$ cat src/rtl/cs_microsequencer_pkg.sv
// Shared microsequencer definitions: sequencing op encodings and the opcode-to-entry-point mapping.
package cs_microsequencer_pkg;

   localparam logic [2:0] OP_NEXT   = 3'b000;
   localparam logic [2:0] OP_JUMP   = 3'b001;
   localparam logic [2:0] OP_DECODE = 3'b010;
   localparam logic [2:0] OP_BRANCH = 3'b011;
   localparam logic [2:0] OP_CALL   = 3'b100;
   localparam logic [2:0] OP_RETURN = 3'b101;
   localparam logic [2:0] OP_HOLD   = 3'b110;

   // Entry point {1, zero pad, opcode, 2'b00}; caller truncates to its address width.
   function automatic logic [31:0] dec_map(input logic [31:0] opcode,
                                           input int unsigned addr_length);
      return (32'd1 << (addr_length - 1)) | (opcode << 2);
   endfunction

endpackage

$ cat src/rtl/cs_microsequencer_if.sv
// Sequencer control/status bundle: MIR-side controls in, control-store address and stack status out.
interface cs_microsequencer_if #(
   parameter int unsigned ADDR_LENGTH     = 11,
   parameter int unsigned DECODER_LENGTH  = 8,
   parameter int unsigned COND_LENGTH     = 4,
   parameter int unsigned COND_SEL_LENGTH = 2
);
   logic [2:0]                 CS_MICROSEQUENCER_op_InBUS;
   logic [ADDR_LENGTH-1:0]     CS_MICROSEQUENCER_data_MIR;
   logic [DECODER_LENGTH-1:0]  CS_MICROSEQUENCER_data_Scratchpad;
   logic [COND_LENGTH-1:0]     CS_MICROSEQUENCER_cond_InBUS;
   logic [COND_SEL_LENGTH-1:0] CS_MICROSEQUENCER_condSel_InBUS;
   logic                       CS_MICROSEQUENCER_condInv_InLow;
   logic                       CS_MICROSEQUENCER_stall_InHigh;
   logic [ADDR_LENGTH-1:0]     CS_MICROSEQUENCER_addr_OutBUS;
   logic [ADDR_LENGTH-1:0]     CS_MICROSEQUENCER_next_OutBUS;
   logic                       CS_MICROSEQUENCER_stackFull_OutHigh;
   logic                       CS_MICROSEQUENCER_stackEmpty_OutHigh;
   logic                       CS_MICROSEQUENCER_error_OutHigh;

   modport master (
      output CS_MICROSEQUENCER_op_InBUS, CS_MICROSEQUENCER_data_MIR,
             CS_MICROSEQUENCER_data_Scratchpad, CS_MICROSEQUENCER_cond_InBUS,
             CS_MICROSEQUENCER_condSel_InBUS, CS_MICROSEQUENCER_condInv_InLow,
             CS_MICROSEQUENCER_stall_InHigh,
      input  CS_MICROSEQUENCER_addr_OutBUS, CS_MICROSEQUENCER_next_OutBUS,
             CS_MICROSEQUENCER_stackFull_OutHigh, CS_MICROSEQUENCER_stackEmpty_OutHigh,
             CS_MICROSEQUENCER_error_OutHigh
   );

   modport slave (
      input  CS_MICROSEQUENCER_op_InBUS, CS_MICROSEQUENCER_data_MIR,
             CS_MICROSEQUENCER_data_Scratchpad, CS_MICROSEQUENCER_cond_InBUS,
             CS_MICROSEQUENCER_condSel_InBUS, CS_MICROSEQUENCER_condInv_InLow,
             CS_MICROSEQUENCER_stall_InHigh,
      output CS_MICROSEQUENCER_addr_OutBUS, CS_MICROSEQUENCER_next_OutBUS,
             CS_MICROSEQUENCER_stackFull_OutHigh, CS_MICROSEQUENCER_stackEmpty_OutHigh,
             CS_MICROSEQUENCER_error_OutHigh
   );
endinterface

$ cat src/rtl/cs_return_stack.sv
// LIFO microsubroutine return-address stack; refuses push when full and pop when empty,
// reporting each refusal as a one-cycle pulse.
module cs_return_stack #(
   parameter int unsigned ADDR_LENGTH = 11,
   parameter int unsigned STACK_DEPTH = 4
) (
   input  logic                   clk_i,
   input  logic                   rst_i,
   input  logic                   push_i,
   input  logic                   pop_i,
   input  logic [ADDR_LENGTH-1:0] data_i,
   output logic [ADDR_LENGTH-1:0] top_o,
   output logic                   full_o,
   output logic                   empty_o,
   output logic                   overflow_o,
   output logic                   underflow_o
);
   localparam int unsigned CntW = $clog2(STACK_DEPTH + 1);
   localparam int unsigned IdxW = (STACK_DEPTH > 1) ? $clog2(STACK_DEPTH) : 1;

   logic [CntW-1:0]        count_q, count_d;
   logic [ADDR_LENGTH-1:0] mem_q [STACK_DEPTH];
   logic                   do_push, do_pop;
   logic [IdxW-1:0]        wr_idx, top_idx;

   assign full_o      = (count_q == CntW'(STACK_DEPTH));
   assign empty_o     = (count_q == '0);
   assign do_push     = push_i & ~full_o;
   assign do_pop      = pop_i & ~empty_o;
   assign overflow_o  = push_i & full_o;
   assign underflow_o = pop_i & empty_o;
   assign wr_idx      = IdxW'(count_q);
   assign top_idx     = IdxW'(count_q - CntW'(1));
   assign top_o       = mem_q[top_idx];

   always_comb begin
      count_d = count_q;
      if (do_push) begin
         count_d = count_q + CntW'(1);
      end else if (do_pop) begin
         count_d = count_q - CntW'(1);
      end
   end

   always_ff @(posedge clk_i or posedge rst_i) begin
      if (rst_i) begin
         count_q <= '0;
      end else begin
         count_q <= count_d;
      end
   end

   // Entries are only valid below count_q, so the storage needs no reset.
   always_ff @(posedge clk_i) begin
      if (do_push) begin
         mem_q[wr_idx] <= data_i;
      end
   end

endmodule

$ cat src/rtl/cs_microsequencer.sv
// Control-store microsequencer: next-address selection, registered current address,
// return stack and sticky stack error flag.
module cs_microsequencer
   import cs_microsequencer_pkg::*;
#(
   parameter int unsigned          ADDR_LENGTH     = 11,
   parameter int unsigned          DECODER_LENGTH  = 8,
   parameter int unsigned          COND_LENGTH     = 4,
   parameter int unsigned          COND_SEL_LENGTH = 2,
   parameter int unsigned          STACK_DEPTH     = 4,
   parameter logic [ADDR_LENGTH-1:0] RESET_ADDR    = '0
) (
   input logic               CS_MICROSEQUENCER_CLOCK_50,
   input logic               CS_MICROSEQUENCER_RESET_InHigh,
   cs_microsequencer_if.slave seq_bus
);
   logic [2:0]                 op;
   logic [COND_SEL_LENGTH-1:0] cond_sel;
   logic                       stall;
   logic [ADDR_LENGTH-1:0]     addr_q, addr_d;
   logic                       error_q, error_d;
   logic [ADDR_LENGTH-1:0]     inc_addr, dec_addr, next_addr, stack_top;
   logic                       flag, taken;
   logic                       push, pop;
   logic                       stack_full, stack_empty, overflow, underflow;

   assign op       = seq_bus.CS_MICROSEQUENCER_op_InBUS;
   assign cond_sel = seq_bus.CS_MICROSEQUENCER_condSel_InBUS;
   assign stall    = seq_bus.CS_MICROSEQUENCER_stall_InHigh;
   assign inc_addr = addr_q + ADDR_LENGTH'(1);
   assign dec_addr = ADDR_LENGTH'(dec_map(32'(seq_bus.CS_MICROSEQUENCER_data_Scratchpad),
                                          ADDR_LENGTH));

   // Selects beyond the implemented flags read as zero.
   always_comb begin
      flag = 1'b0;
      for (int unsigned i = 0; i < COND_LENGTH; i++) begin
         if (cond_sel == COND_SEL_LENGTH'(i)) begin
            flag = seq_bus.CS_MICROSEQUENCER_cond_InBUS[i];
         end
      end
   end

   assign taken = (flag == seq_bus.CS_MICROSEQUENCER_condInv_InLow);

   always_comb begin
      next_addr = inc_addr;
      push      = 1'b0;
      pop       = 1'b0;
      case (op)
         OP_JUMP:   next_addr = seq_bus.CS_MICROSEQUENCER_data_MIR;
         OP_DECODE: next_addr = dec_addr;
         OP_BRANCH: next_addr = taken ? seq_bus.CS_MICROSEQUENCER_data_MIR : inc_addr;
         OP_CALL: begin
            next_addr = seq_bus.CS_MICROSEQUENCER_data_MIR;
            push      = ~stall;
         end
         OP_RETURN: begin
            next_addr = stack_empty ? inc_addr : stack_top;
            pop       = ~stall;
         end
         OP_HOLD:   next_addr = addr_q;
         default:   next_addr = inc_addr;
      endcase
   end

   assign addr_d  = stall ? addr_q : next_addr;
   assign error_d = error_q | overflow | underflow;

   always_ff @(posedge CS_MICROSEQUENCER_CLOCK_50 or posedge CS_MICROSEQUENCER_RESET_InHigh) begin
      if (CS_MICROSEQUENCER_RESET_InHigh) begin
         addr_q  <= RESET_ADDR;
         error_q <= 1'b0;
      end else begin
         addr_q  <= addr_d;
         error_q <= error_d;
      end
   end

   cs_return_stack #(
      .ADDR_LENGTH (ADDR_LENGTH),
      .STACK_DEPTH (STACK_DEPTH)
   ) u_return_stack (
      .clk_i       (CS_MICROSEQUENCER_CLOCK_50),
      .rst_i       (CS_MICROSEQUENCER_RESET_InHigh),
      .push_i      (push),
      .pop_i       (pop),
      .data_i      (inc_addr),
      .top_o       (stack_top),
      .full_o      (stack_full),
      .empty_o     (stack_empty),
      .overflow_o  (overflow),
      .underflow_o (underflow)
   );

   assign seq_bus.CS_MICROSEQUENCER_addr_OutBUS        = addr_q;
   assign seq_bus.CS_MICROSEQUENCER_next_OutBUS        = next_addr;
   assign seq_bus.CS_MICROSEQUENCER_stackFull_OutHigh  = stack_full;
   assign seq_bus.CS_MICROSEQUENCER_stackEmpty_OutHigh = stack_empty;
   assign seq_bus.CS_MICROSEQUENCER_error_OutHigh      = error_q;

endmodule

$ cat src/flat_wrapper.sv
// flat-port wrapper written by rule: the top's interface ports become plain ports
module cs_microsequencer_flat import cs_microsequencer_pkg::*;
#(
   parameter int unsigned          ADDR_LENGTH     = 11,
   parameter int unsigned          DECODER_LENGTH  = 8,
   parameter int unsigned          COND_LENGTH     = 4,
   parameter int unsigned          COND_SEL_LENGTH = 2,
   parameter int unsigned          STACK_DEPTH     = 4,
   parameter logic [ADDR_LENGTH-1:0] RESET_ADDR    = '0
)
  (CS_MICROSEQUENCER_CLOCK_50, CS_MICROSEQUENCER_RESET_InHigh, seq_bus_CS_MICROSEQUENCER_op_InBUS, seq_bus_CS_MICROSEQUENCER_data_MIR, seq_bus_CS_MICROSEQUENCER_data_Scratchpad, seq_bus_CS_MICROSEQUENCER_cond_InBUS, seq_bus_CS_MICROSEQUENCER_condSel_InBUS, seq_bus_CS_MICROSEQUENCER_condInv_InLow, seq_bus_CS_MICROSEQUENCER_stall_InHigh, seq_bus_CS_MICROSEQUENCER_addr_OutBUS, seq_bus_CS_MICROSEQUENCER_next_OutBUS, seq_bus_CS_MICROSEQUENCER_stackFull_OutHigh, seq_bus_CS_MICROSEQUENCER_stackEmpty_OutHigh, seq_bus_CS_MICROSEQUENCER_error_OutHigh);
  cs_microsequencer_if #(.ADDR_LENGTH(ADDR_LENGTH), .DECODER_LENGTH(DECODER_LENGTH), .COND_LENGTH(COND_LENGTH), .COND_SEL_LENGTH(COND_SEL_LENGTH)) seq_bus_i ();
  input logic CS_MICROSEQUENCER_CLOCK_50;
  input logic CS_MICROSEQUENCER_RESET_InHigh;
  input wire logic [$bits(seq_bus_i.CS_MICROSEQUENCER_op_InBUS)-1:0] seq_bus_CS_MICROSEQUENCER_op_InBUS;
  input wire logic [$bits(seq_bus_i.CS_MICROSEQUENCER_data_MIR)-1:0] seq_bus_CS_MICROSEQUENCER_data_MIR;
  input wire logic [$bits(seq_bus_i.CS_MICROSEQUENCER_data_Scratchpad)-1:0] seq_bus_CS_MICROSEQUENCER_data_Scratchpad;
  input wire logic [$bits(seq_bus_i.CS_MICROSEQUENCER_cond_InBUS)-1:0] seq_bus_CS_MICROSEQUENCER_cond_InBUS;
  input wire logic [$bits(seq_bus_i.CS_MICROSEQUENCER_condSel_InBUS)-1:0] seq_bus_CS_MICROSEQUENCER_condSel_InBUS;
  input wire logic [$bits(seq_bus_i.CS_MICROSEQUENCER_condInv_InLow)-1:0] seq_bus_CS_MICROSEQUENCER_condInv_InLow;
  input wire logic [$bits(seq_bus_i.CS_MICROSEQUENCER_stall_InHigh)-1:0] seq_bus_CS_MICROSEQUENCER_stall_InHigh;
  output wire logic [$bits(seq_bus_i.CS_MICROSEQUENCER_addr_OutBUS)-1:0] seq_bus_CS_MICROSEQUENCER_addr_OutBUS;
  output wire logic [$bits(seq_bus_i.CS_MICROSEQUENCER_next_OutBUS)-1:0] seq_bus_CS_MICROSEQUENCER_next_OutBUS;
  output wire logic [$bits(seq_bus_i.CS_MICROSEQUENCER_stackFull_OutHigh)-1:0] seq_bus_CS_MICROSEQUENCER_stackFull_OutHigh;
  output wire logic [$bits(seq_bus_i.CS_MICROSEQUENCER_stackEmpty_OutHigh)-1:0] seq_bus_CS_MICROSEQUENCER_stackEmpty_OutHigh;
  output wire logic [$bits(seq_bus_i.CS_MICROSEQUENCER_error_OutHigh)-1:0] seq_bus_CS_MICROSEQUENCER_error_OutHigh;
  assign seq_bus_i.CS_MICROSEQUENCER_op_InBUS = seq_bus_CS_MICROSEQUENCER_op_InBUS;
  assign seq_bus_i.CS_MICROSEQUENCER_data_MIR = seq_bus_CS_MICROSEQUENCER_data_MIR;
  assign seq_bus_i.CS_MICROSEQUENCER_data_Scratchpad = seq_bus_CS_MICROSEQUENCER_data_Scratchpad;
  assign seq_bus_i.CS_MICROSEQUENCER_cond_InBUS = seq_bus_CS_MICROSEQUENCER_cond_InBUS;
  assign seq_bus_i.CS_MICROSEQUENCER_condSel_InBUS = seq_bus_CS_MICROSEQUENCER_condSel_InBUS;
  assign seq_bus_i.CS_MICROSEQUENCER_condInv_InLow = seq_bus_CS_MICROSEQUENCER_condInv_InLow;
  assign seq_bus_i.CS_MICROSEQUENCER_stall_InHigh = seq_bus_CS_MICROSEQUENCER_stall_InHigh;
  assign seq_bus_CS_MICROSEQUENCER_addr_OutBUS = seq_bus_i.CS_MICROSEQUENCER_addr_OutBUS;
  assign seq_bus_CS_MICROSEQUENCER_next_OutBUS = seq_bus_i.CS_MICROSEQUENCER_next_OutBUS;
  assign seq_bus_CS_MICROSEQUENCER_stackFull_OutHigh = seq_bus_i.CS_MICROSEQUENCER_stackFull_OutHigh;
  assign seq_bus_CS_MICROSEQUENCER_stackEmpty_OutHigh = seq_bus_i.CS_MICROSEQUENCER_stackEmpty_OutHigh;
  assign seq_bus_CS_MICROSEQUENCER_error_OutHigh = seq_bus_i.CS_MICROSEQUENCER_error_OutHigh;
  cs_microsequencer #(.ADDR_LENGTH(ADDR_LENGTH), .DECODER_LENGTH(DECODER_LENGTH), .COND_LENGTH(COND_LENGTH), .COND_SEL_LENGTH(COND_SEL_LENGTH), .STACK_DEPTH(STACK_DEPTH), .RESET_ADDR(RESET_ADDR)) u_core (.CS_MICROSEQUENCER_CLOCK_50(CS_MICROSEQUENCER_CLOCK_50), .CS_MICROSEQUENCER_RESET_InHigh(CS_MICROSEQUENCER_RESET_InHigh), .seq_bus(seq_bus_i));
endmodule
$ cat config.mk
export PLATFORM = ihp-sg13g2
export DESIGN_NAME = cs_microsequencer_flat
export DESIGN_NICKNAME = d
export VERILOG_FILES = /design/src/rtl/cs_microsequencer_pkg.sv /design/src/rtl/cs_microsequencer_if.sv /design/src/rtl/cs_return_stack.sv /design/src/rtl/cs_microsequencer.sv /design/src/flat_wrapper.sv
export SDC_FILE = /design/constraint.sdc
export NUM_CORES = 1
export LEC_CHECK = 0
export BUFFER_PORTS_ARGS = -buffer_cell sg13g2_buf_2
export CAP_MARGIN = 20
export CORE_UTILIZATION = 34
export DETAILED_ROUTE_END_ITERATION = 16
export SETUP_SLACK_MARGIN = 0.2
export SLEW_MARGIN = 40
export SYNTH_ARGS = -nofsm -noshare
export SYNTH_HDL_FRONTEND = slang
export SYNTH_SLANG_ARGS = --single-unit
$ cat constraint.sdc
create_clock -name CS_MICROSEQUENCER_CLOCK_50 -period 1 [get_ports CS_MICROSEQUENCER_CLOCK_50]
set_input_delay 0.1 -clock CS_MICROSEQUENCER_CLOCK_50 [delete_from_list [all_inputs] [get_ports CS_MICROSEQUENCER_CLOCK_50]]
set_output_delay 0.1 -clock CS_MICROSEQUENCER_CLOCK_50 [all_outputs]
set_load 0.05 [all_outputs]
=== Word-level counts from Yosys, hierarchy flattened ===
Memory sizes are Yosys's and may differ from the RTL's.
Index checks and enable logic that the tools add are counted.

* Output and inout bits: 25
* Memories kept: 1
* Logic and storage cells: 44
* Bits in registers: 15
* Input port bits: 32
* Memory bits (writable): 44

{| class="wikitable"
|+ Memory list
! name !! depth !! width !! rd ports !! clocked after Yosys merged registers in !! wr ports !! line !! RTL
|-
| u_core.u_return_stack.mem_q || 4 || 11 || 1 || 0 || 1 || cs_return_stack.sv:22 || <nowiki>logic [ADDR_LENGTH-1:0] mem_q [STACK_DEPTH];</nowiki>
|}

* Mux-type cells: 13
* Add/sub/neg operators: 3
* Reduce and logical (&&, ||, !) cells: 4
* Bitwise operators: 9
* Equality and inequality tests: 11

{| class="wikitable"
|+ Operators by type and width
! cell !! count
|-
| case mux 11 bit (5 select lines) || 1
|-
| two-way mux 11 bit || 2
|-
| equality test 3 bit (second input constant) || 4
|-
| adder 11 x 1 -> 11 bit (second input constant) || 1
|-
| two-way mux 1 bit || 8
|-
| equality test 3 x 2 -> 1 bit (second input constant) || 2
|-
| two-way mux 3 bit || 2
|-
| bitwise AND 1 bit || 4
|-
| equality test 2 bit (second input constant) || 2
|-
| adder 3 x 1 -> 3 bit (second input constant) || 1
|-
| equality test 3 x 1 -> 1 bit (second input constant) || 1
|-
| logical NOT 3 bit || 1
|-
| inverter 1 bit || 3
|-
| subtractor 3 x 1 -> 3 bit (second input constant) || 1
|-
| equality test 2 x 1 -> 1 bit (second input constant) || 1
|-
| logical NOT 2 bit || 1
|-
| bitwise OR 1 bit || 2
|-
| nonzero test 2 bit || 1
|-
| OR reduction 2 bit || 1
|-
| equality test 1 bit || 1
|}

=== Depth between registers and ports, before layout ===
Gate-level depths: netlist of run 1.

* Depth in word-level cells: 8
* Gate-level depth with buffers: 9
* Mapped depth without buffers: 6

=== Modules after synthesis ===
A second synthesis of run 1 with hierarchy kept.

* Cells, all modules: 320
* Area total of the unflattened synthesis: 6,406.3 um^2

{| class="wikitable"
|+ Modules (own cells, without submodules)
! module !! area each (um^2) !! instances !! seq. area each (um^2) !! cells each
|-
| cs_return_stack || 3,997.1 || 1 || 2,302.5 || 141
|-
| cs_microsequencer || 2,409.1 || 1 || 587.9 || 179
|}

=== Worst setup path after synthesis of run 1 ===
No wires, ideal clock.

* Path kind: register to register
* Start: reg u_core.u_return_stack.count_q[1]
* End: reg u_core.addr_q[0] (netlist: u_core.seq_bus.CS_MICROSEQUENCER_addr_OutBUS[0])
* Library setup time: 0.121 ns
* Stages on the path, launching flop included: 8
* Arrival time: 1.607 ns
* Path slack: -0.729 ns
* Buffers on the path: 1
* Required time: 0.879 ns
* Period minus slack after synthesis: 1.729 ns
* Cell sequence: dfrbpq_1 -> buf_8 -> nor3_2 -> o21ai_1 -> and2_1 -> a21o_1 -> o21ai_1 -> mux2_1

* Elaborated cells between the ends (all ways): 5
* Classes of those cells: 1 x add/sub; 2 x mux; 1 x reduce/logical; 1 x memory

{| class="wikitable"
|+ RTL lines
! item !! line !! RTL
|-
| start: declaration || cs_return_stack.sv:21 || <nowiki>logic [CntW-1:0] count_q, count_d;</nowiki>
|-
| start signal: assignment || cs_return_stack.sv:49 || <nowiki>count_q <= count_d;</nowiki>
|-
| logical NOT 3 bit || cs_return_stack.sv:27 || <nowiki>assign empty_o = (count_q == '0);</nowiki>
|-
| via seq_bus_CS_MICROSEQUENCER_stackEmpty_OutHigh || flat_wrapper.sv:25 || <nowiki>output wire logic [$bits(seq_bus_i.CS_MICROSEQUENCER_stackEmpty_OutHigh)-1:0] seq_bus_CS_MICROSEQUENCER_stackE ...</nowiki>
|-
| two-way mux 11 bit || cs_microsequencer.sv:59 || <nowiki>next_addr = stack_empty ? inc_addr : stack_top;</nowiki>
|-
| case mux 11 bit (5 select lines) || cs_microsequencer.sv:50 || <nowiki>case (op)</nowiki>
|-
| via seq_bus_CS_MICROSEQUENCER_next_OutBUS[0] || flat_wrapper.sv:23 || <nowiki>output wire logic [$bits(seq_bus_i.CS_MICROSEQUENCER_next_OutBUS)-1:0] seq_bus_CS_MICROSEQUENCER_next_OutBUS;</nowiki>
|-
| end signal: assignment || cs_microsequencer.sv:75 || <nowiki>addr_q <= addr_d;</nowiki>
|-
| end: declaration || cs_microsequencer.sv:20 || <nowiki>logic [ADDR_LENGTH-1:0] addr_q, addr_d;</nowiki>
|}

The timed path passes the listed nets, and every way through them passes these cells.
A chain may end at the register's enable or synchronous reset.

=== Worst setup path after layout of run 1 ===
* Start: reg u_core.addr_q[0] (netlist: u_core.seq_bus.CS_MICROSEQUENCER_addr_OutBUS[0])
* End: reg u_core.addr_q[6] (netlist: u_core.seq_bus.CS_MICROSEQUENCER_addr_OutBUS[6])

* Cells in the longest elaborated chain, start to end: 3
* Elaborated cells between the ends (all ways): 4
* Classes of those cells: 1 x add/sub; 3 x mux

{| class="wikitable"
|+ Ends and longest elaborated chain
! item !! line !! RTL
|-
| adder 11 x 1 -> 11 bit (*) || cs_microsequencer.sv:30 || <nowiki>assign inc_addr = addr_q + ADDR_LENGTH'(1);</nowiki>
|-
| two-way mux 11 bit (on tied branches) || cs_microsequencer.sv:53, cs_microsequencer.sv:59 ||
|-
| case mux 11 bit (5 select lines) (*) || cs_microsequencer.sv:50 ||
|}

Every way passes the cells marked *; elsewhere a longest branch is shown, timed or not.

==> results.tsv, run 1 <==
stage	metric	value	unit
synth	synthCells	357	
power_and_ir_drop	power.leakage	594	nW
critical_path	critPathLaunchType	flop	
drt	first_pass_iters	4	
power_and_ir_drop	sw_frac_of_total	28.7	%
clocking	clk_latency	0.33	ns
finish	seqCellArea	2910	um^2
sta	finalCritPeriodShare	165	%
synth	synth_xor_area_share	2.79	%
finish	most-common-layout-cells	buf_1 (101), buf_8 (64), buf_2 (62)	
floorplanning	die_w	171	um
floorplanning	ios	57	
sta	drv_slew	0	
drt	post-route-drc-count	0	
sta	fin_tns_setup	-13.72	ns
finish	antenna_cells	0	
sta	min_period	1.65	ns
sta	hold_viol_final	0	
critical_path	crit_fanout	6	
hold_path	min_path_type	primary input to flop	
sta	max_freq	0.606	GHz
floorplanning	taps	0	
drt	vias_per_cell	5.80	
synth	synth_comb_area_leader	simple AND/OR/NAND/NOR gates	
run_status	outcome	finished, violations left	
sta	rsz0062_at_grt	true	
power_and_ir_drop	ir_drop	0.0166	V
run_status	violations	fanout limit, setup timing	
synth	ys_warn_count	1	
synth	yosysUniqueCellTypes	35	
clocking	cts.sinks	59	
floorplanning	initial_core_util	35.0	%
drt	wirelength	15.8	mm
floorplanning	die_area	29100	um^2
grt	antenna_found_initial	0	
grt	grt_busiest_layer	Metal2	
sta	drv_fanout	1	
power_and_ir_drop	p_per_area	1290	nW/um^2
clocking	clk_pin_slew	0.03	ns
place	hpwl	10.7	mm
critical_path	crit_type	flop to flop	
clocking	cts_root_buf	buf_4	
grt	grt_max_degree	17	
synth	ys_ff_latch	59	
grt	grt_pass1_vias	3476	
floorplanning	rows	35	
floorplanning	die_y	171	um
critical_path	worst_ep_required_time	1.21	ns
grt	metal2_usage	18.3	%
grt	globalRoutemetal4Util	0.141	%
sta	setup-violations-final	60	
sta	fin_worst_skew	0.00699	ns
drt	via_count	3651	
finish	final_core_util	57.2	%
clocking	cts_hold_buf	0	
clocking	htreeDepth	4	
finish	area_growth	63.4	%
power_and_ir_drop	pwr-share-comb	45.2	%
finish	num-fill-cells	866	
run	max_cap_viol_count	0	
finish	finalNetCount	650	
finish	multi_input_area	3270	um^2
synth	syn_area	6250	um^2
power_and_ir_drop	switching_power	3.78	mW
finish	drive_above_1_share	37.6	%
synth	yosysSeqAreaShare	46.2	%
grt	grt_overflow	0	
sta	fin_ws	-0.649	ns
grt	use_metal3	10.0	%
place	pre_cts_slack	-0.299	ns
clocking	cts_tree	built	
synth	syn_area_per_cell	17.5	um^2
sta	slew_headroom	86.9	%
synth	synth-compound-area-share	14.9	%
power_and_ir_drop	seq_power_share	39.1	%
power_and_ir_drop	power.internal	9.38	mW
place	gp_congestion	0.436	
critical_path	arrival	1.86	ns
sta	worst_slew_pin_slew	0.328	ns
finish	layout_commonest_cell	buf_1	
synth	muxShareOfSynthArea	13.4	%
synth	synthSimpleGateAreaFrac	16.5	%
power_and_ir_drop	clkPwrFrac	15.7	%
clocking	max-clock-path-buffers	2	
drt	drtIter0Drc	304	
place	io_buffers	56	
critical_path	end_kind	flop	
grt	gr-usage-all-layers	6.88	%
drt	antenna_left	0	
drt	wl_per_cell	25.0	um
floorplanning	design.core.area	17800	um^2
clocking	numCtsBuffers	17	
grt	grt_pass1_wl	22.7	mm
[repair_timing]
item	4_1_cts	5_1_grt
gates resized for setup	140	63
pin swaps	27	20
setup buffers	27	35
setup endpoints to repair	83	83
[cell type report]
class | instances | share of cell area, %
multi-input cells | 259 | 32.1
repair buffers | 226 | 30.8
flip-flops and latches | 59 | 28.5
clock buffers | 26 | 4.48
tie cells | 44 | 3.13
inverters | 11 | 0.764
clock inverters | 5 | 0.266
[state kept, by name, indices dropped and copies added, names as in the netlist]
name                                            flops
u_core.seq_bus.CS_MICROSEQUENCER_addr_OutBUS       11
u_core.seq_bus.CS_MICROSEQUENCER_error_OutHigh      1
u_core.u_return_stack.count_q                       3
u_core.u_return_stack.mem_q                        44
[metal layers]
| metal | share of wire (%) | wire length (um) |
|---|---|---|
| Metal2 | 55 | 8660 |
| Metal3 | 40 | 6330 |
| Metal4 | 4.9 | 771 |
| Metal5 | 0 | 0 |
[power by group through the flow]
stage | Sequential [mW] | Combinational [mW] | Clock (mW)
3_5_place_dp | 5.06 | 3.69 | 0
6_report | 5.14 | 5.95 | 2.07
4_1_cts | 5.09 | 5.07 | 2.10
5_1_grt | 5.22 | 6.32 | 2.22
2_1_floorplan | 5.33 | 2.23 | 0
3_3_place_gp | 5.03 | 3.64 | 0
[logic make-up after synthesis]
kind of cell / after synthesis
AO/OA/AOI/OAI: 95
XOR/XNOR: 12
buffers and inverters: 38
flip-flops: 59
multiplexers: 34
other: 1
AND/OR/NAND/NOR: 118
[metrics by stage]
step	hold WS, ns	std cells	total power, mW	area [um^2]
floorplan	0.275	400	7.56	6690
global placement	0.287	537	8.68	7840
detailed placement	0.292	537	8.75	7840
CTS	0.0637	595	12.3	9500
global route	0.0810	630	13.8	10200
finish	0.101	630	13.2	10200
[path summary, 6_finish.rpt]
check                                                                          endpoint                                                         from  slack [ns]  cells after the start
min in group asynchronous   u_core.seq_bus.CS_MICROSEQUENCER_addr_OutBUS[5]$_DFFE_PP0N_                               CS_MICROSEQUENCER_RESET_InHigh        0.17                      2
max in group asynchronous                  u_core.u_return_stack.count_q[2]$_DFFE_PP0P_                               CS_MICROSEQUENCER_RESET_InHigh        0.60                      3
max reg2reg                 u_core.seq_bus.CS_MICROSEQUENCER_addr_OutBUS[6]$_DFFE_PP0N_  u_core.seq_bus.CS_MICROSEQUENCER_addr_OutBUS[0]$_DFFE_PP0N_       -0.65                     14
min reg2reg                                 u_core.u_return_stack.mem_q[3][4]$_DFFE_PP_                  u_core.u_return_stack.mem_q[3][4]$_DFFE_PP_        0.29                      2
max                         u_core.seq_bus.CS_MICROSEQUENCER_addr_OutBUS[6]$_DFFE_PP0N_  u_core.seq_bus.CS_MICROSEQUENCER_addr_OutBUS[0]$_DFFE_PP0N_       -0.65                     14
min                        u_core.seq_bus.CS_MICROSEQUENCER_addr_OutBUS[10]$_DFFE_PP0N_                       seq_bus_CS_MICROSEQUENCER_data_MIR[10]        0.10                      4
[critical path: stages, from the launching register on]
cell      delay, ns
dfrbpq_2       0.19
buf_8          0.08
nand4_1        0.11
buf_4          0.11
buf_2          0.07
o21ai_1        0.13
a21oi_1        0.10
o21ai_1        0.07
nand3_1        0.19
buf_1          0.11
buf_1          0.07
buf_1          0.07
buf_1          0.07
buf_1          0.06
mux2_1         0.10
[synthesized netlist by cell type]
master	count	area share, %
mux2_2	2	0.64
xnor2_1	7	1.6
nor2_1	50	5.8
mux4_1	11	6.7
mux2_1	21	6.1
dfrbpq_1	59	46
or4_1	1	0.23
inv_1	11	0.96
nand3_1	15	2.2
o21ai_1	22	3.2
nor2b_1	8	1.2
and3_1	1	0.20
nand3b_1	4	0.81
buf_2	7	1.0
a21oi_1	50	7.3
buf_8	5	1.9
buf_4	3	0.70
and4_1	2	0.46
nand2b_1	3	0.44
nand2b_2	1	0.23
or2_1	5	0.73
nor4_1	3	0.52
nor3_1	2	0.29
and2_1	8	1.2
nor2b_2	1	0.20
tiehi	1	0.12
a221oi_1	6	1.4
xor2_1	5	1.2
dlygate4sd2_1	1	0.23
nand4_1	2	0.35
buf_1	11	1.3
a22oi_1	14	2.4
nand2_1	10	1.2
nor3_2	2	0.52
a21o_1	3	0.61
No activity file was read; power rests on OpenSTA's default activity.
==> inputs of run 2 (changes only) <==
Settings changed: RECOVER_POWER set to 100.
==> run 2 against run 1 <==
Compared with the run above:
- sequential cell count unchanged
- critical path depth unchanged
- worst setup slack improved by 0.0019 ns
- cell count unchanged
- highest routed layer unchanged
- combinational power about the same
- the run still ends with fanout limit, setup timing unresolved
- core utilization about the same
- die area unchanged
- clock skew decreased by 0.0017 ns
- total power about the same
==> results.tsv, run 2 (synthesized netlist as in run 1, its figures left out) <==
stage	metric	value	unit	change
grt	antenna_found_initial	0		unchanged
sta	fin_worst_skew	0.00531	ns	was 0.00699 ns
critical_path	critical_path.top_delay_family	buffers and inverters		unchanged
finish	largest_reg_flops	44		unchanged
finish	most-common-layout-cells	buf_1 (103), buf_8 (64), buf_2 (60)		was buf_1 (101), buf_8 (64), buf_2 (62)
clocking	cts_tree	built		unchanged
clocking	cts_root_buf	buf_4		unchanged
critical_path	crit_type	flop to flop		unchanged
sta	max_freq	0.607	GHz	was 0.606 GHz
critical_path	arrival	1.86	ns	about the same
clocking	clk_pin_slew	0.03	ns	about the same
finish	layout_commonest_cell	buf_1		unchanged
finish	antenna_cells	0		unchanged
place	hpwl	10.7	mm	unchanged
floorplanning	die_y	171	um	unchanged
grt	grt_max_degree	17		unchanged
critical_path	r2r_cells	14		unchanged
grt	grt_pass1_vias	3476		unchanged
clocking	htreeDepth	4		unchanged
floorplanning	design.core.area	17800	um^2	unchanged
power_and_ir_drop	clkPwrFrac	15.7	%	about the same
power_and_ir_drop	power.leakage	593	nW	was 594 nW
sta	worst_slew_pin_slew	0.328	ns	about the same
drt	post-route-drc-count	0		unchanged
sta	min_period	1.65	ns	about the same
sta	fin_tns_setup	-13.72	ns	about the same
clocking	max-clock-path-buffers	2		unchanged
drt	wirelength	15.7	mm	was 15.8 mm
critical_path	crit_chain	buf_8, nand4_1, buf_4, buf_2, o21ai_1, a21oi_1, o21ai_1, nand3_1, buf_1, buf_1, buf_1, buf_1, buf_1, mux2_1		unchanged
critical_path	ff2ff_setup_slack	-0.65	ns	about the same
drt	wl_metal2	8.58	mm	was 8.66 mm
sta	finalCritPeriodShare	165	%	about the same
floorplanning	rows	35		unchanged
critical_path	critPathLaunchType	flop		unchanged
power_and_ir_drop	power.internal	9.38	mW	about the same
run_status	violations	fanout limit, setup timing		unchanged
floorplanning	ios	57		unchanged
finish	drive_above_1_share	37.3	%	was 37.6%
sta	setup-violations-final	60		unchanged
clocking	clk_latency	0.33	ns	about the same
drt	vias_per_cell	5.81		was 5.80
critical_path	crit_path_start	u_core.seq_bus.CS_MICROSEQUENCER_addr_OutBUS[0]$_DFFE_PP0N_		unchanged
critical_path	cp_num_buf_inv	8		unchanged
clocking	numCtsBuffers	17		unchanged
finish	finalNetCount	650		unchanged
critical_path	cpMostUsedCell	buf_1		unchanged
sta	drv_slew	0		unchanged
sta	drv_fanout	1		unchanged
power_and_ir_drop	seq_power_share	39.1	%	about the same
sta	fin_ws	-0.647	ns	was -0.649 ns
critical_path	r2r-start	u_core.seq_bus.CS_MICROSEQUENCER_addr_OutBUS[0]$_DFFE_PP0N_		unchanged
power_and_ir_drop	ir_drop	0.0166	V	about the same
sta	rsz0062_at_grt	true		unchanged
grt	gr-usage-all-layers	6.88	%	unchanged
power_and_ir_drop	pwr-share-comb	45.2	%	about the same
sta	hold_viol_final	0		unchanged
power_and_ir_drop	sw_frac_of_total	28.7	%	about the same
drt	drtIter0Drc	295		was 304
critical_path	crit_path_max_incr_delay	0.19	ns	about the same
critical_path	worst-path-stages	14		unchanged
drt	wl_per_cell	25.0	um	about the same
grt	grt_pass1_wl	22.7	mm	unchanged
finish	final_area	10200	um^2	about the same
floorplanning	die_w	171	um	unchanged
critical_path	crit_fanout	6		unchanged
place	io_buffers	56		unchanged
run_status	outcome	finished, violations left		unchanged
drt	via_count	3661		was 3651
finish	top_register	u_core.u_return_stack.mem_q		unchanged
floorplanning	initial_core_util	35.0	%	unchanged
hold_path	min_path_type	primary input to flop		unchanged
grt	grt_overflow	0		unchanged
floorplanning	die_area	29100	um^2	unchanged
power_and_ir_drop	switching_power	3.78	mW	about the same
critical_path	cp-endpoint	u_core.seq_bus.CS_MICROSEQUENCER_addr_OutBUS[6]$_DFFE_PP0N_		unchanged
finish	area_growth	63.3	%	was 63.4%
run	max_cap_viol_count	0		unchanged
place	post_dp_cell_area	7840	um^2	unchanged
critical_path	worst_ep_required_time	1.21	ns	about the same
place	pre_cts_slack	-0.299	ns	unchanged
finish	final_core_util	57.2	%	about the same
place	gp_congestion	0.436		unchanged
drt	first_pass_iters	4		unchanged
clocking	cts.sinks	59		unchanged
critical_path	end_kind	flop		unchanged
sta	holdWs	0.102	ns	was 0.101 ns
critical_path	rr_endpoint	u_core.seq_bus.CS_MICROSEQUENCER_addr_OutBUS[6]$_DFFE_PP0N_		unchanged
floorplanning	taps	0		unchanged
power_and_ir_drop	p_per_area	1290	nW/um^2	about the same
clocking	cts_hold_buf	0		unchanged
hold_path	whs_path_depth	4		unchanged
drt	route.metal3.wl	6.33	mm	about the same
drt	antenna_left	0		unchanged
sta	slew_headroom	86.9	%	about the same
critical_path	critical_path.slowest_cell	dfrbpq_2		unchanged
drt	wl_metal4	832	um	was 771 um
==> run 2: per-layer routing <==
metal,GRT usage (%),part of all wire (%)
Metal5,0,0
Metal4,0.141,5.3
Metal3,10.0,40
Metal2,18.3,55
==> run 2: area by class of cell <==
cell class / instances / area [um^2]
Clock inverter: 5 / 27.2
Tie cell: 44 / 319
Clock buffer: 26 / 457
Multi-Input combinational cell: 259 / 3270
Inverter: 11 / 78.0
Sequential cell: 59 / 2910
Timing Repair Buffer: 226 / 3140
Fill cell: 868 / 7640
==> run 2: what timing repair did <==
action	CTS	global route
setup endpoints to repair	83	83
endpoints found under the hold margin	0	0
pin swaps	27	20
setup buffers	27	35
resized for setup	140	63
==> run 2: how the worst min path moves through the flow <==
| stage | start | end | slack (ns) |
|---|---|---|---|
| after floorplan | seq_bus_CS_MICROSEQUENCER_stall_InHigh | u_core.u_return_stack.count_q[0]$_DFFE_PP0P_ | 0.28 |
| after global placement | u_core.u_return_stack.mem_q[0][6]$_DFFE_PP_ | u_core.u_return_stack.mem_q[0][6]$_DFFE_PP_ | 0.29 |
| after detailed placement | u_core.u_return_stack.mem_q[0][4]$_DFFE_PP_ | u_core.u_return_stack.mem_q[0][4]$_DFFE_PP_ | 0.29 |
| after CTS | seq_bus_CS_MICROSEQUENCER_data_MIR[10] | u_core.seq_bus.CS_MICROSEQUENCER_addr_OutBUS[10]$_DFFE_PP0N_ | 0.06 |
| after global routing | seq_bus_CS_MICROSEQUENCER_data_MIR[10] | u_core.seq_bus.CS_MICROSEQUENCER_addr_OutBUS[10]$_DFFE_PP0N_ | 0.08 |
| final | seq_bus_CS_MICROSEQUENCER_data_MIR[10] | u_core.seq_bus.CS_MICROSEQUENCER_addr_OutBUS[10]$_DFFE_PP0N_ | 0.10 |
==> run 2: worst register-to-register path, stage by stage, from the launching register on <==
cell and delay (ns):
dfrbpq_2 0.19, buf_8 0.08, nand4_1 0.11, buf_4 0.11, buf_2 0.07, o21ai_1 0.12
a21oi_1 0.10, o21ai_1 0.07, nand3_1 0.19, buf_1 0.11, buf_1 0.07, buf_1 0.07
buf_1 0.07, buf_1 0.06, mux2_1 0.10
==> run 2: per-stage QoR <==
stage / power (mW) / std cells
3_3_place_gp: 8.68 / 537
6_report: 13.2 / 630
4_1_cts: 12.3 / 595
2_1_floorplan: 7.56 / 400
3_5_place_dp: 8.75 / 537
5_1_grt: 13.8 / 630
==> run 2: power by group through the flow <==
| stage | logic [mW] | registers (mW) | clock network, mW |
|---|---|---|---|
| 2_1_floorplan | 2.23 | 5.33 | 0 |
| 3_5_place_dp | 3.69 | 5.06 | 0 |
| 6_report | 5.95 | 5.14 | 2.07 |
| 4_1_cts | 5.07 | 5.09 | 2.10 |
| 5_1_grt | 6.31 | 5.22 | 2.22 |
| 3_3_place_gp | 3.64 | 5.03 | 0 |
==> inputs of run 3 (changes only) <==
Settings changed: CORE_UTILIZATION 34 to 25.
==> run 3 against run 2 <==
Compared with the run above:
- the run still ends with fanout limit, setup timing unresolved
- combinational power down 2%
- worst hold slack better by 0.054 ns
- total power up 9.5%
- sequential share of layout area is 1.1 points lower
- critical endpoint is now u_core.seq_bus.CS_MICROSEQUENCER_addr_OutBUS[5]$_DFFE_PP0N_
- largest cell class unchanged
- highest routed layer is now Metal5
==> results.tsv, run 3 (synthesized netlist as in run 1, its figures left out) <==
stage	metric	value	unit	change
run_status	outcome	finished, violations left		unchanged
run_status	violations	fanout limit, setup timing		unchanged
place	hpwl	11.7	mm	was 10.7 mm
finish	stdcell_count	630		unchanged
place	io_buffers	56		unchanged
sta	fin_worst_skew	0.00441	ns	was 0.00531 ns
grt	gr-usage-all-layers	5.83	%	was 6.88%
clocking	cts_hold_buf	0		unchanged
sta	drv_slew	0		unchanged
finish	layout_commonest_cell	buf_1		unchanged
critical_path	crit_path_max_incr_delay	0.20	ns	was 0.19 ns
floorplanning	design.core.area	24400	um^2	was 17800 um^2
sta	finalCritPeriodShare	158	%	was 165%
clocking	max-clock-path-buffers	2		unchanged
finish	drive_above_1_share	38.6	%	was 37.3%
drt	wl_metal2	9.19	mm	was 8.58 mm
hold_path	min_path_type	primary input to flop		unchanged
drt	via_count	3738		was 3661
power_and_ir_drop	power.leakage	989	nW	was 593 nW
power_and_ir_drop	ir_drop	0.0161	V	was 0.0166 V
grt	grt_max_degree	17		unchanged
finish	area_growth	69.2	%	was 63.3%
drt	drtIter0Drc	270		was 295
place	pre_cts_slack	-0.344	ns	was -0.299 ns
sta	drv_fanout	1		unchanged
drt	vias_per_cell	5.93		was 5.81
sta	setup-violations-final	59		was 60
place	place_inst	546		was 537
floorplanning	taps	0		unchanged
grt	antenna_found_initial	0		unchanged
drt	wirelength	17.0	mm	was 15.7 mm
sta	fin_ws	-0.582	ns	was -0.647 ns
finish	multi_input_area	3320	um^2	was 3270 um^2
sta	min_period	1.58	ns	was 1.65 ns
floorplanning	die_y	193	um	was 171 um
sta	rsz0062_at_grt	true		unchanged
critical_path	critical_path.slowest_cell	dfrbpq_2		unchanged
drt	wl_metal4	1.31	mm	was 832 um
finish	most-common-layout-cells	buf_1 (97), buf_2 (65), buf_8 (55)		was buf_1 (103), buf_8 (64), buf_2 (60)
sta	worst_slew_pin_slew	0.346	ns	was 0.328 ns
floorplanning	die_w	193	um	was 171 um
floorplanning	ios	57		unchanged
run	max_cap_viol_count	0		unchanged
grt	grt_overflow	0		unchanged
clocking	clk_pin_slew	0.03	ns	about the same
finish	seqCellArea	2900	um^2	was 2910 um^2
drt	first_pass_iters	4		unchanged
clocking	cts.sinks	59		unchanged
sta	holdWs	0.156	ns	was 0.102 ns
clocking	cts_root_buf	buf_8		was buf_4
grt	grt_pass1_wl	24.8	mm	was 22.7 mm
finish	top_register	u_core.u_return_stack.mem_q		unchanged
critical_path	worst_ep_required_time	1.18	ns	was 1.21 ns
sta	hold_viol_final	0		unchanged
critical_path	arrival	1.76	ns	was 1.86 ns
power_and_ir_drop	power.total	14.4	mW	was 13.2 mW
finish	antenna_cells	0		unchanged
critical_path	crit_fanout	3		was 6
place	gp_congestion	0.450		was 0.436
sta	max_freq	0.632	GHz	was 0.607 GHz
drt	antenna_left	0		unchanged
clocking	clk_latency	0.29	ns	was 0.33 ns
drt	wl_per_cell	26.9	um	was 25.0 um
finish	largest_reg_flops	44		unchanged
grt	grt_pass1_vias	3623		was 3476
critical_path	critPathLaunchType	flop		unchanged
clocking	cts_tree	built		unchanged
critical_path	crit_type	flop to flop		unchanged
drt	route.metal3.wl	6.44	mm	was 6.33 mm
critical_path	crit_chain	buf_8, nand4_1, buf_4, buf_8, o21ai_1, a21oi_1, o21ai_1, nand3_1, buf_1, buf_2, buf_2, buf_1, mux2_1		was buf_8, nand4_1, buf_4, buf_2, o21ai_1, a21oi_1, o21ai_1, nand3_1, buf_1, buf_1, buf_1, buf_1, buf_1, mux2_1
finish	num-fill-cells	1363		was 868
floorplanning	die_area	37300	um^2	was 29100 um^2
floorplanning	initial_core_util	25.6	%	was 35.0%
finish	finalNetCount	649		was 650
clocking	htreeDepth	4		unchanged
clocking	numCtsBuffers	17		unchanged
sta	slew_headroom	86.2	%	was 86.9%
drt	post-route-drc-count	0		unchanged
power_and_ir_drop	p_per_area	1360	nW/um^2	was 1290 nW/um^2
floorplanning	rows	41		was 35
critical_path	end_kind	flop		unchanged
## run 3: cell types whose count changed in the layout (fill, tap and decap cells not counted), moves of 3 or more
| cell | before | now |
|---|---|---|
| dfrbpq_2 | 13 | 8 |
| buf_4 | 11 | 8 |
| a21oi_2 | 28 | 40 |
| dfrbpq_1 | 46 | 51 |
| buf_16 | 14 | 27 |
| buf_1 | 103 | 97 |
| nor2_1 | 26 | 31 |
| buf_8 | 64 | 55 |
| nor2_2 | 24 | 19 |
| buf_2 | 60 | 65 |
| a21oi_1 | 22 | 10 |
## run 3: what timing repair did
item,in CTS,in global routing
gates resized for setup,164,57
pin swaps,27,22
setup endpoints to repair,82,83
cloned,0,0
setup buffers,42,10
endpoints found under the hold margin,0,0
## run 3: worst paths after layout
check,from,end,slack [ns],cells past startpoint
worst min register to register,u_core.u_return_stack.mem_q[2][1]$_DFFE_PP_,u_core.u_return_stack.mem_q[2][1]$_DFFE_PP_,0.30,2
worst max-delay path,u_core.seq_bus.CS_MICROSEQUENCER_addr_OutBUS[2]$_DFFE_PP0N_,u_core.seq_bus.CS_MICROSEQUENCER_addr_OutBUS[5]$_DFFE_PP0N_,-0.58,13
worst min-delay path,seq_bus_CS_MICROSEQUENCER_data_MIR[10],u_core.seq_bus.CS_MICROSEQUENCER_addr_OutBUS[10]$_DFFE_PP0N_,0.16,4
worst max register to register,u_core.seq_bus.CS_MICROSEQUENCER_addr_OutBUS[2]$_DFFE_PP0N_,u_core.seq_bus.CS_MICROSEQUENCER_addr_OutBUS[5]$_DFFE_PP0N_,-0.58,13
min in group asynchronous,CS_MICROSEQUENCER_RESET_InHigh,u_core.seq_bus.CS_MICROSEQUENCER_addr_OutBUS[6]$_DFFE_PP0N_,0.22,2
max in group asynchronous,CS_MICROSEQUENCER_RESET_InHigh,u_core.u_return_stack.count_q[2]$_DFFE_PP0P_,0.45,3
## run 3: critical path, delay by kind of cell, from the launching register on
kind / cells / cell delay, ns
flops: 1 / 0.20
mux: 1 / 0.11
buf+inv: 7 / 0.60
compound gates: 3 / 0.27
simple gates: 2 / 0.31
## run 3: area by class of cell
cell class	count	share of cell area, %
clock buffer	27	7.77
tie	44	3.02
sequential	59	27.5
inverter	11	0.703
multi-input combinational	259	31.4
timing repair buffer	225	29.4
clock inverter	5	0.257
## run 3: report_power, final
part | internal (mW) | total, mW | switching, mW
sequential | 4.67 | 5.12 | 0.448
clock | 2.52 | 3.46 | 0.947
combinational | 3.21 | 5.82 | 2.61
## run 3: routing by layer
layer | global-route usage (%) | share of wire [%]
Metal4 | 0.179 | 7.7
Metal2 | 16.1 | 54
Metal5 | 0 | 0.13
Metal3 | 7.94 | 38
## run 3: per-stage QoR
stage               cell area, um^2  utilization [%]  setup TNS [ns]
floorplan                      6690                -          -13.26
global placement               7910             32.4          -11.87
detailed placement             7910             32.4          -14.45
CTS                           10200             41.6          -12.06
global route                  10600             43.4          -18.98
finish                        10600             43.4          -15.44
